==> config.mk <==
export PLATFORM = asap7
export DESIGN_NAME = sm_port_arbiter
export DESIGN_NICKNAME = d
export VERILOG_FILES = /design/src/rtl/sm_port_arbiter.sv
export SDC_FILE = /design/constraint.sdc
export NUM_CORES = 1
export LEC_CHECK = 0
export BUFFER_PORTS_ARGS = -buffer_cell BUFx2_ASAP7_75t_R
export CORE_AREA = 3 3 14.8 15
export CORNER = WC
export CTS_CLUSTER_SIZE = 16
export DETAILED_ROUTE_END_ITERATION = 8
export DIE_AREA = 0 0 17.8 18
export GPL_TIMING_DRIVEN = 0
export PLACE_DENSITY_LB_ADDON = 0.12
export SLEW_MARGIN = 15
export SYNTH_ARGS = -nofsm -noshare
export SYNTH_HDL_FRONTEND = slang
export SYNTH_SLANG_ARGS = --single-unit
==> constraint.sdc <==
# times in ps, capacitances in fF
create_clock -name clk_100MHz -period 460 [get_ports clk_100MHz]
set_clock_uncertainty 5 [all_clocks]
set_input_delay 46 -clock clk_100MHz [delete_from_list [all_inputs] [get_ports clk_100MHz]]
set_output_delay 46 -clock clk_100MHz [all_outputs]
set_load 3 [all_outputs]
==> src/rtl/sm_port_arbiter.sv <==
// sm_port_arbiter: shares the single-ported system memory between the pipeline
// MEM stage (P) and the host/initialisation loader (H).
//
// Handshake: a requester raises req with we/addr/wdata and holds all of them
// stable until it sees gnt high in the same cycle; gnt high means the access
// was accepted that cycle. Read responses come back as a one-cycle rvalid
// pulse with rdata, two cycles after the grant, in grant order, with no
// backpressure. err is a one-cycle pulse one cycle after a bad-address grant.
module sm_port_arbiter #(
    parameter int SM_DEPTH = 128,
    parameter int ADDR_W   = $clog2(SM_DEPTH << 2)
) (
    input  logic              clk_100MHz,
    input  logic              reset_n,
    input  logic              mem_init,
    input  logic              p_req,
    input  logic              p_we,
    input  logic [ADDR_W-1:0] p_addr,
    input  logic [31:0]       p_wdata,
    output logic              p_gnt,
    output logic              p_rvalid,
    output logic [31:0]       p_rdata,
    output logic              p_err,
    input  logic              h_req,
    input  logic              h_we,
    input  logic [ADDR_W-1:0] h_addr,
    input  logic [31:0]       h_wdata,
    output logic              h_gnt,
    output logic              h_rvalid,
    output logic [31:0]       h_rdata,
    output logic              h_err,
    output logic [ADDR_W-1:0] sm_writeAddr,
    output logic [31:0]       sm_writeData,
    output logic              sm_writeEn,
    output logic [ADDR_W-1:0] sm_readAddr,
    output logic              sm_readEn,
    input  logic [31:0]       sm_readData,
    output logic              stall_pipe,
    output logic [1:0]        dbg_state
);

    typedef enum logic [1:0] {
        ST_RUN   = 2'd0,
        ST_DRAIN = 2'd1,
        ST_INIT  = 2'd2
    } state_t;

    localparam logic [31:0] DEPTH_U = 32'(SM_DEPTH);

    state_t      state_q, state_d;
    logic        last_gnt_q, last_gnt_d;     // 1 = H won the last grant
    logic        rd_pend_q, rd_pend_d;       // read in its memory data cycle
    logic        rd_owner_q, rd_owner_d;     // 1 = that read belongs to H
    logic        rd_bad_q, rd_bad_d;         // that read had a bad address
    logic        p_rvalid_q, p_rvalid_d;
    logic        h_rvalid_q, h_rvalid_d;
    logic [31:0] p_rdata_q, p_rdata_d;
    logic [31:0] h_rdata_q, h_rdata_d;
    logic        p_err_q, p_err_d;
    logic        h_err_q, h_err_d;

    logic              any_gnt;
    logic              sel_we;
    logic [ADDR_W-1:0] sel_addr;
    logic [31:0]       sel_wdata;
    logic              sel_bad;
    logic              rd_gnt;

    // Misaligned or beyond the last word: granted, but never reaches memory.
    function automatic logic addr_bad(input logic [ADDR_W-1:0] a);
        return (a[1:0] != 2'b00) || (32'(a[ADDR_W-1:2]) >= DEPTH_U);
    endfunction

    // Grant selection: round-robin in RUN, host only in INIT, nobody in DRAIN or reset.
    always_comb begin
        p_gnt = 1'b0;
        h_gnt = 1'b0;
        if (reset_n) begin
            case (state_q)
                ST_RUN: begin
                    if (p_req && h_req) begin
                        p_gnt = last_gnt_q;
                        h_gnt = !last_gnt_q;
                    end else begin
                        p_gnt = p_req;
                        h_gnt = h_req;
                    end
                end
                ST_INIT: h_gnt = h_req;
                default: ;
            endcase
        end
    end

    // Route the granted access onto the memory strobes in the same cycle.
    always_comb begin
        any_gnt      = p_gnt || h_gnt;
        sel_we       = h_gnt ? h_we : p_we;
        sel_addr     = h_gnt ? h_addr : p_addr;
        sel_wdata    = h_gnt ? h_wdata : p_wdata;
        sel_bad      = addr_bad(sel_addr);
        rd_gnt       = any_gnt && !sel_we;
        sm_writeEn   = any_gnt && sel_we && !sel_bad;
        sm_readEn    = rd_gnt && !sel_bad;
        sm_writeAddr = sm_writeEn ? sel_addr : '0;
        sm_writeData = sm_writeEn ? sel_wdata : '0;
        sm_readAddr  = sm_readEn ? sel_addr : '0;
    end

    // Next state of the FSM, the read pipeline and the response registers.
    always_comb begin
        state_d    = state_q;
        last_gnt_d = last_gnt_q;
        if (p_gnt) last_gnt_d = 1'b0;
        if (h_gnt) last_gnt_d = 1'b1;

        rd_pend_d  = rd_gnt;
        rd_owner_d = h_gnt;
        rd_bad_d   = sel_bad;

        p_err_d    = p_gnt && sel_bad;
        h_err_d    = h_gnt && sel_bad;

        p_rvalid_d = rd_pend_q && !rd_owner_q;
        h_rvalid_d = rd_pend_q && rd_owner_q;
        p_rdata_d  = p_rdata_q;
        h_rdata_d  = h_rdata_q;
        if (p_rvalid_d) p_rdata_d = rd_bad_q ? 32'd0 : sm_readData;
        if (h_rvalid_d) h_rdata_d = rd_bad_q ? 32'd0 : sm_readData;

        case (state_q)
            ST_RUN: begin
                // A read granted now still needs its data cycle before H owns memory.
                if (mem_init) state_d = rd_gnt ? ST_DRAIN : ST_INIT;
            end
            ST_DRAIN: begin
                // The drained read is in its data cycle now; nothing is left after this edge.
                state_d = mem_init ? ST_INIT : ST_RUN;
            end
            ST_INIT: begin
                if (!mem_init) state_d = ST_RUN;
            end
            default: state_d = ST_RUN;
        endcase
    end

    // State registers; reset discards any read in flight.
    always_ff @(posedge clk_100MHz or negedge reset_n) begin
        if (!reset_n) begin
            state_q    <= ST_RUN;
            last_gnt_q <= 1'b1;
            rd_pend_q  <= 1'b0;
            rd_owner_q <= 1'b0;
            rd_bad_q   <= 1'b0;
            p_rvalid_q <= 1'b0;
            h_rvalid_q <= 1'b0;
            p_rdata_q  <= 32'd0;
            h_rdata_q  <= 32'd0;
            p_err_q    <= 1'b0;
            h_err_q    <= 1'b0;
        end else begin
            state_q    <= state_d;
            last_gnt_q <= last_gnt_d;
            rd_pend_q  <= rd_pend_d;
            rd_owner_q <= rd_owner_d;
            rd_bad_q   <= rd_bad_d;
            p_rvalid_q <= p_rvalid_d;
            h_rvalid_q <= h_rvalid_d;
            p_rdata_q  <= p_rdata_d;
            h_rdata_q  <= h_rdata_d;
            p_err_q    <= p_err_d;
            h_err_q    <= h_err_d;
        end
    end

    assign p_rvalid   = p_rvalid_q;
    assign h_rvalid   = h_rvalid_q;
    assign p_rdata    = p_rdata_q;
    assign h_rdata    = h_rdata_q;
    assign p_err      = p_err_q;
    assign h_err      = h_err_q;
    assign stall_pipe = (state_q != ST_RUN);
    assign dbg_state  = state_q;

endmodule

==> flow_summary.json, run 1 <==
{
  "run_status": "complete, but fails checks",
  "violations_in_the_final_reports": "negative setup slack",
  "routed.top_layer": "M5",
  "dp_worst_setup_slack_ps": -88.29,
  "hold_path_startpoint": "sm_readData[18]",
  "final_instance_count_without_filler_cells": 869,
  "cell_count_after_synthesis": 469,
  "multi_input_comb_area_sq_um": 22.79,
  "fin_worst_hold_slack_ps": 4.698,
  "coreArea_sq_um": 136.7,
  "finalMaxSlewViolations": 0,
  "yosys_warnings": 1,
  "cp-startpoint": "dbg_state[0]",
  "powerDensity_nw_per_um2": 4639,
  "final_cell_area_sq_um": 89.42,
  "final_hold_viol_count": 0,
  "routed_length_per_instance_microns": 2.593,
  "worst_slew_pin_slew_ps": 129.6,
  "power.share.combinational_pct": 37.7,
  "r2r_start": "dbg_state[0]",
  "fmaxAchievable_ghz": 1.887,
  "netSwitchingFraction_pct": 34.95,
  "synth.cell_area_sq_um": 60.94,
  "share_seq_of_total_power_pct": 36.5,
  "synthToLayoutAreaGrowth_pct": 46.72,
  "drtPass1Iterations": 4,
  "floorplan.die_area_sq_um": 320.4,
  "grt_first_pass_wirelength_microns": 3223,
  "critical_path.startpoint_type": "flop",
  "cp.required_ps": 409,
  "end_kind": "output pin",
  "maxCapViolations": 0,
  "yosys.cell_types.count": 24,
  "final_util_pct": 65.43,
  "antenna_left": 0,
  "m4_length_microns": 642,
  "detailedPlacementHpwl_microns": 1882,
  "finalWirelength_microns": 2253,
  "power_leakage_nw": 1321,
  "worst_skew_pair.late_latency_ps": 91,
  "part_of_the_yosys_area_used_for_sequential_elements_pct": 46.03,
  "postPlaceCellArea_sq_um": 84.96,
  "grt_setup_unrepaired": "true",
  "gp_routability_congestion": 0.6475,
  "peakVddDrop_mv": 1.817,
  "insertedDiodeCount": 0,
  "path_class": "flop to output pin",
  "final_period_minus_worst_setup_slack_ps": 529.9,
  "timing.final.setup_violations": 48,
  "wirelength_m2_microns": 554,
  "start_util_pct": 44.59,
  "ys_seq_elements": 74,
  "min_period_over_period_pct": 115.2,
  "total_cts_buffers": 9,
  "net-switching-power_uw": 145.0,
  "clkTransAtPathRegs_ps": 34,
  "master_cell_of_the_clock_root_buffer": "BUFx4",
  "synthesis.area_per_instance_sq_um": 0.1299,
  "number_of_nets_in_the_layout": 899,
  "arr_time_crit_path_ps": 479,
  "final_critical_path_setup_slack_ps": -69.92,
  "vias_per_cell": 6.165,
  "numPlacedInstances": 874,
  "internal_power_uw": 268.5,
  "worst_case_clock_buffer_depth": 2,
  "m3_length_microns": 895,
  "timing.hold.worst.class": "primary input to flop",
  "final_layout_size_suffix_gt1_share_pct": 47.25,
  "cts_max_level": 3,
  "detail_route.iter0.violations": 192,
  "register_area_sq_um": 28.05,
  "clockPowerShare_pct": 25.8,
  "crit_path_max_fanout": 8,
  "grt_usage_pct": 8.191,
  "cts.sink_count": 74,
  "row_count": 43,
  "detail_route.drc_violations": 0,
  "numPortBuffers": 241,
  "grt_max_degree": 35,
  "grt_overflow": 0,
  "number_of_global_route_vias_before_repair": 5361,
  "fp.dieW_microns": 17.80,
  "route.vias.total": 5357,
  "pin_count": 246,
  "final.fill_count": 755,
  "max-slew-margin-rel_pct": 59.51,
  "die_h_microns": 18,
  "tritoncts": "built"
}
-- what timing repair did --
item,4_1_cts,5_1_grt
hold buffers,5,6
hold endpoints to repair,20,8
endpoints found under the setup margin,48,49
pin swaps,17,35
gates resized for setup,135,47
cloned,3,2
setup buffers,9,3
-- through the flow --
| step | setup TNS, ps | power [mW] |
|---|---|---|
| floorplan | 0 | 0.2464 |
| global placement | -12592 | 0.3026 |
| detailed placement | -3644 | 0.3055 |
| CTS | -3066 | 0.4184 |
| global route | -3423 | 0.4309 |
| finish | -2723 | 0.4148 |
-- logic make-up after synthesis --
kind of cell           after synthesis  share of synthesized area [%]
AO/OA/AOI/OAI                      118                          19.52
buffers and inverters              158                          16.94
flip-flops                          74                          46.03
other                                2                         0.1435
AND/OR/NAND/NOR                    117                          17.37
-- critical path, cell delays in order (launching register included) --
cell         delay [ps]
DFFASRHQNx1         101
AND3x2               55
OAI21x1              35
INVx4                20
AND3x4               56
BUFx6f               36
AO32x1               46
BUFx6f               33
-- state kept, by name, indices dropped and copies added (netlist names) --
register,count
p_rdata,32
h_err,1
rd_pend_q,1
h_rvalid,1
h_rdata,32
p_err,1
rd_owner_q,1
last_gnt_q,1
rd_bad_q,1
p_rvalid,1
dbg_state,2
-- power by group through the flow --
| stage | Sequential [mW] | Combinational [mW] | Clock [mW] |
|---|---|---|---|
| CTS | 0.152 | 0.158 | 0.109 |
| global route | 0.153 | 0.165 | 0.113 |
| finish | 0.151 | 0.156 | 0.107 |
| global placement | 0.154 | 0.148 | 0 |
| floorplan | 0.153 | 0.0938 | 0 |
| detailed placement | 0.155 | 0.151 | 0 |
-- synthesized netlist by cell type --
cell | instances | area [sq um]
AND2x4 | 1 | 0.1458
INVx4 | 1 | 0.08748
OR2x2 | 2 | 0.1750
AO221x2 | 1 | 0.1604
BUFx3 | 40 | 3.499
AND3x4 | 2 | 0.4082
AO32x1 | 47 | 5.482
AND4x2 | 1 | 0.1166
OR2x4 | 1 | 0.1166
BUFx2 | 38 | 2.770
AO21x1 | 65 | 5.686
DFFASRHQNx1 | 74 | 28.05
AND3x1 | 3 | 0.2624
OA211x2 | 2 | 0.2333
BUFx6f | 5 | 0.7290
OA21x2 | 1 | 0.1021
INVx1 | 74 | 3.237
NOR2x1 | 68 | 5.949
AOI21x1 | 1 | 0.1166
TIEHIx1 | 1 | 0.04374
OAI21x1 | 1 | 0.1166
TIELOx1 | 1 | 0.04374
AND2x2 | 34 | 2.974
NAND2x1 | 5 | 0.4374
-- worst paths after layout --
check | cells after the start | endpoint | slack (ps)
max in group asynchronous | 3 | last_gnt_q | 380
min reg2reg | 2 | h_rdata[1] | 108
min | 3 | p_rdata[18] | 5
min in group asynchronous | 3 | h_rdata[8] | 11
max | 7 | sm_writeData[27] | -70
max reg2reg | 9 | dbg_state[0] | 36
-- final cells by class --
class	count	area share, %
flip-flops and latches	74	31.37
repair buffers	269	27.05
multi-input cells	235	25.49
tie cells	78	3.815
inverters	75	3.718
plain buffers	36	3.603
well taps	86	2.805
clock buffers	16	2.152
-- metal layers --
layer	vias up	track usage, %
M6	0	0
M2	2769	12.07
M1	2013	-
M3	473	13.45
M5	0	4.104
M4	102	11.85
M7	-	0
-- cell usage in the layout, fill, tap and decap left out, drive strengths merged, types with 3 or more instances in the layout --
cell,instances
AND2,35
AND3,5
AO21,65
AO32,47
BUF,321
DFFASRHQN,74
INV,75
NAND2,5
NOR2,68
OR2,3
TIEHI,74
TIELO,4
Note: power is estimated with default switching activity, not from simulation.
==> run 2: changes to the inputs <==
--- a/config.mk
+++ b/config.mk
@@ -6,11 +6,11 @@
 export NUM_CORES = 1
 export LEC_CHECK = 0
 export BUFFER_PORTS_ARGS = -buffer_cell BUFx2_ASAP7_75t_R
-export CORE_AREA = 3 3 14.8 15
+export CORE_AREA = 1 1 14.2 11.8
 export CORNER = WC
 export CTS_CLUSTER_SIZE = 16
 export DETAILED_ROUTE_END_ITERATION = 8
-export DIE_AREA = 0 0 17.8 18
+export DIE_AREA = 0 0 15.2 12.8
 export GPL_TIMING_DRIVEN = 0
 export PLACE_DENSITY_LB_ADDON = 0.12
 export SLEW_MARGIN = 15
==> flow_summary.json, run 2 (synthesized netlist as in run 1, its figures left out) <==
{
  "grt_overflow": 0,
  "min_period_over_period_pct": 115.8,
  "coreArea_sq_um": 138.2,
  "routed_length_per_instance_microns": 2.008,
  "total_cts_buffers": 9,
  "cp.required_ps": 409,
  "wirelength_m2_microns": 628,
  "end_kind": "output pin",
  "finalMaxSlewViolations": 0,
  "maxCapViolations": 0,
  "detail_route.drc_violations": 0,
  "vias_per_cell": 6.272,
  "floorplan.die_area_sq_um": 194.6,
  "number_of_global_route_vias_before_repair": 5658,
  "fmaxAchievable_ghz": 1.877,
  "m4_length_microns": 192,
  "master_cell_of_the_clock_root_buffer": "BUFx4",
  "run_status": "complete, but fails checks",
  "worstPathCellList": "BUFx3 > AND4x2 > AND2x4 > BUFx3 > AND3x4 > AO32x1 > BUFx2 > BUFx3",
  "finalWirelength_microns": 1777,
  "pin_count": 246,
  "final_common_cell": "BUFx2",
  "power_leakage_nw": 1353,
  "power.share.combinational_pct": 37.6,
  "final_layout_size_suffix_gt1_share_pct": 48.70,
  "clockPowerShare_pct": 25.7,
  "worst_slew_pin_slew_ps": 196.5,
  "critPathSlowestCell": "DFFASRHQNx1",
  "grt_setup_unrepaired": "true",
  "arr_time_crit_path_ps": 482,
  "final_instance_count_without_filler_cells": 885,
  "layout_common_cells": "257 x BUFx2, 74 x INVx1, 74 x DFFASRHQNx1, 74 x TIEHIx1, 68 x NOR2x1",
  "violations_in_the_final_reports": "negative setup slack",
  "drtPass1Iterations": 4,
  "detailedPlacementHpwl_microns": 1371,
  "grt_max_degree": 33,
  "worst_skew_pair.late_latency_ps": 91,
  "netSwitchingFraction_pct": 35.51,
  "die_h_microns": 12.80,
  "critPathMaxStageDelay_ps": 93,
  "crit_path_frequent_cell": "BUFx3",
  "final_hold_viol_count": 0,
  "route.vias.total": 5551,
  "routed.top_layer": "M5",
  "worst_case_clock_buffer_depth": 2,
  "share_seq_of_total_power_pct": 36.6,
  "net-switching-power_uw": 146.8,
  "max-slew-margin-rel_pct": 38.59,
  "timing.hold.worst.class": "primary input to flop",
  "row_count": 39,
  "tritoncts": "built",
  "detail_route.iter0.violations": 124,
  "numPortBuffers": 241,
  "synthToLayoutAreaGrowth_pct": 49.09,
  "gp_routability_congestion": 0.6077,
  "insertedDiodeCount": 0,
  "final_period_minus_worst_setup_slack_ps": 532.7,
  "cp_top_family": "simple AND/OR/NAND/NOR gates",
  "path_class": "flop to output pin",
  "cp_num_buf_inv": 4,
  "numPlacedInstances": 866,
  "final_util_pct": 65.76,
  "powerDensity_nw_per_um2": 4548,
  "timing.final.setup_violations": 48,
  "antenna_left": 0,
  "grt_first_pass_wirelength_microns": 2737,
  "peakVddDrop_mv": 1.982,
  "final_critical_path_setup_slack_ps": -72.72,
  "cts.sink_count": 74,
  "critical_path.startpoint_type": "flop",
  "number_of_nets_in_the_layout": 923,
  "crit_path_max_fanout": 8,
  "clkTransAtPathRegs_ps": 35,
  "start_util_pct": 44.11,
  "grt_usage_pct": 11.06,
  "fp.dieW_microns": 15.20,
  "m3_length_microns": 803,
  "cts_max_level": 3,
  "internal_power_uw": 265.2
}
-- run 2: cell count changes in the layout (fill, tap and decap cells not counted) --
cell / before / now
AND3x1: 0 / 1
AND3x2: 1 / 0
BUFx10: 3 / 2
BUFx12f: 1 / 0
BUFx16f: 1 / 2
BUFx2: 234 / 257
BUFx4f: 2 / 0
BUFx8: 1 / 2
INVx3: 0 / 3
-- run 2: cell type report --
| class | count | area [sq um] |
|---|---|---|
| Timing Repair Buffer | 286 | 25.22 |
| Multi-Input combinational cell | 235 | 22.77 |
| Tie cell | 78 | 3.412 |
| Buffer | 43 | 3.907 |
| Tap cell | 78 | 2.274 |
| Fill cell | 779 | 47.31 |
| Clock inverter | 3 | 0.2187 |
| Sequential cell | 74 | 28.05 |
| Inverter | 75 | 3.324 |
| Clock buffer | 13 | 1.677 |
-- run 2: worst reg2reg max path: cells and delay by family, from the launching register on --
| kind | cells | stage delay (ps) |
|---|---|---|
| buf+inv | 3 | 155 |
| flops | 1 | 103 |
| simple gates | 2 | 64 |
| compound gates | 1 | 37 |
-- run 2: worst paths after layout --
path | start | end | slack, ps | cells after the start
max in group asynchronous | reset_n | last_gnt_q | 279 | 4
min in group asynchronous | reset_n | h_rvalid | 14 | 3
worst max-delay path | dbg_state[0] | sm_readAddr[6] | -73 | 8
worst min-delay path | sm_readData[0] | h_rdata[0] | 5 | 3
worst min register to register | h_rdata[0] | h_rdata[0] | 108 | 2
worst max register to register | rd_pend_q | p_rdata[8] | 90 | 6
-- run 2: layer usage --
metal  global-route usage (%)  vias up
M1                          -     2061
M2                      23.58     2825
M3                      20.58      473
M4                      4.909      192
M5                      5.882        0
M6                          0        0
M7                          0        -
-- run 2: per-stage QoR --
| stage | hold slack [ps] | area (sq um) | setup slack (ps) | power [mW] | setup TNS [ps] |
|---|---|---|---|---|---|
| final | 5.131 | 90.86 | -72.72 | 0.4133 | -2774 |
| after global routing | 0.03780 | 90.86 | -82.94 | 0.4291 | -3433 |
| after CTS | 1.213 | 90.73 | -78.37 | 0.4134 | -3164 |
| after detailed placement | 53.37 | 84.78 | -74.03 | 0.3021 | -2710 |
| after global placement | 71.48 | 84.11 | -256.0 | 0.2996 | -12418 |
| after floorplan | -1.842 | 64.27 | 37.67 | 0.2464 | 0 |
-- run 2: timing repair --
action | in CTS | in global routing
hold endpoints to repair | 16 | 36
setup buffers | 9 | 0
endpoints found under the setup margin | 48 | 48
cloned | 3 | 2
hold buffers | 7 | 22
pin swaps | 11 | 32
gates resized for setup | 131 | 42
-- run 2: power groups by stage --
stage / logic, mW / clock network (mW) / registers [mW]
2_1_floorplan: 0.0938 / 0 / 0.153
3_3_place_gp: 0.145 / 0 / 0.155
3_5_place_dp: 0.147 / 0 / 0.155
4_1_cts: 0.154 / 0.108 / 0.151
5_1_grt: 0.164 / 0.112 / 0.153
6_report: 0.155 / 0.106 / 0.151
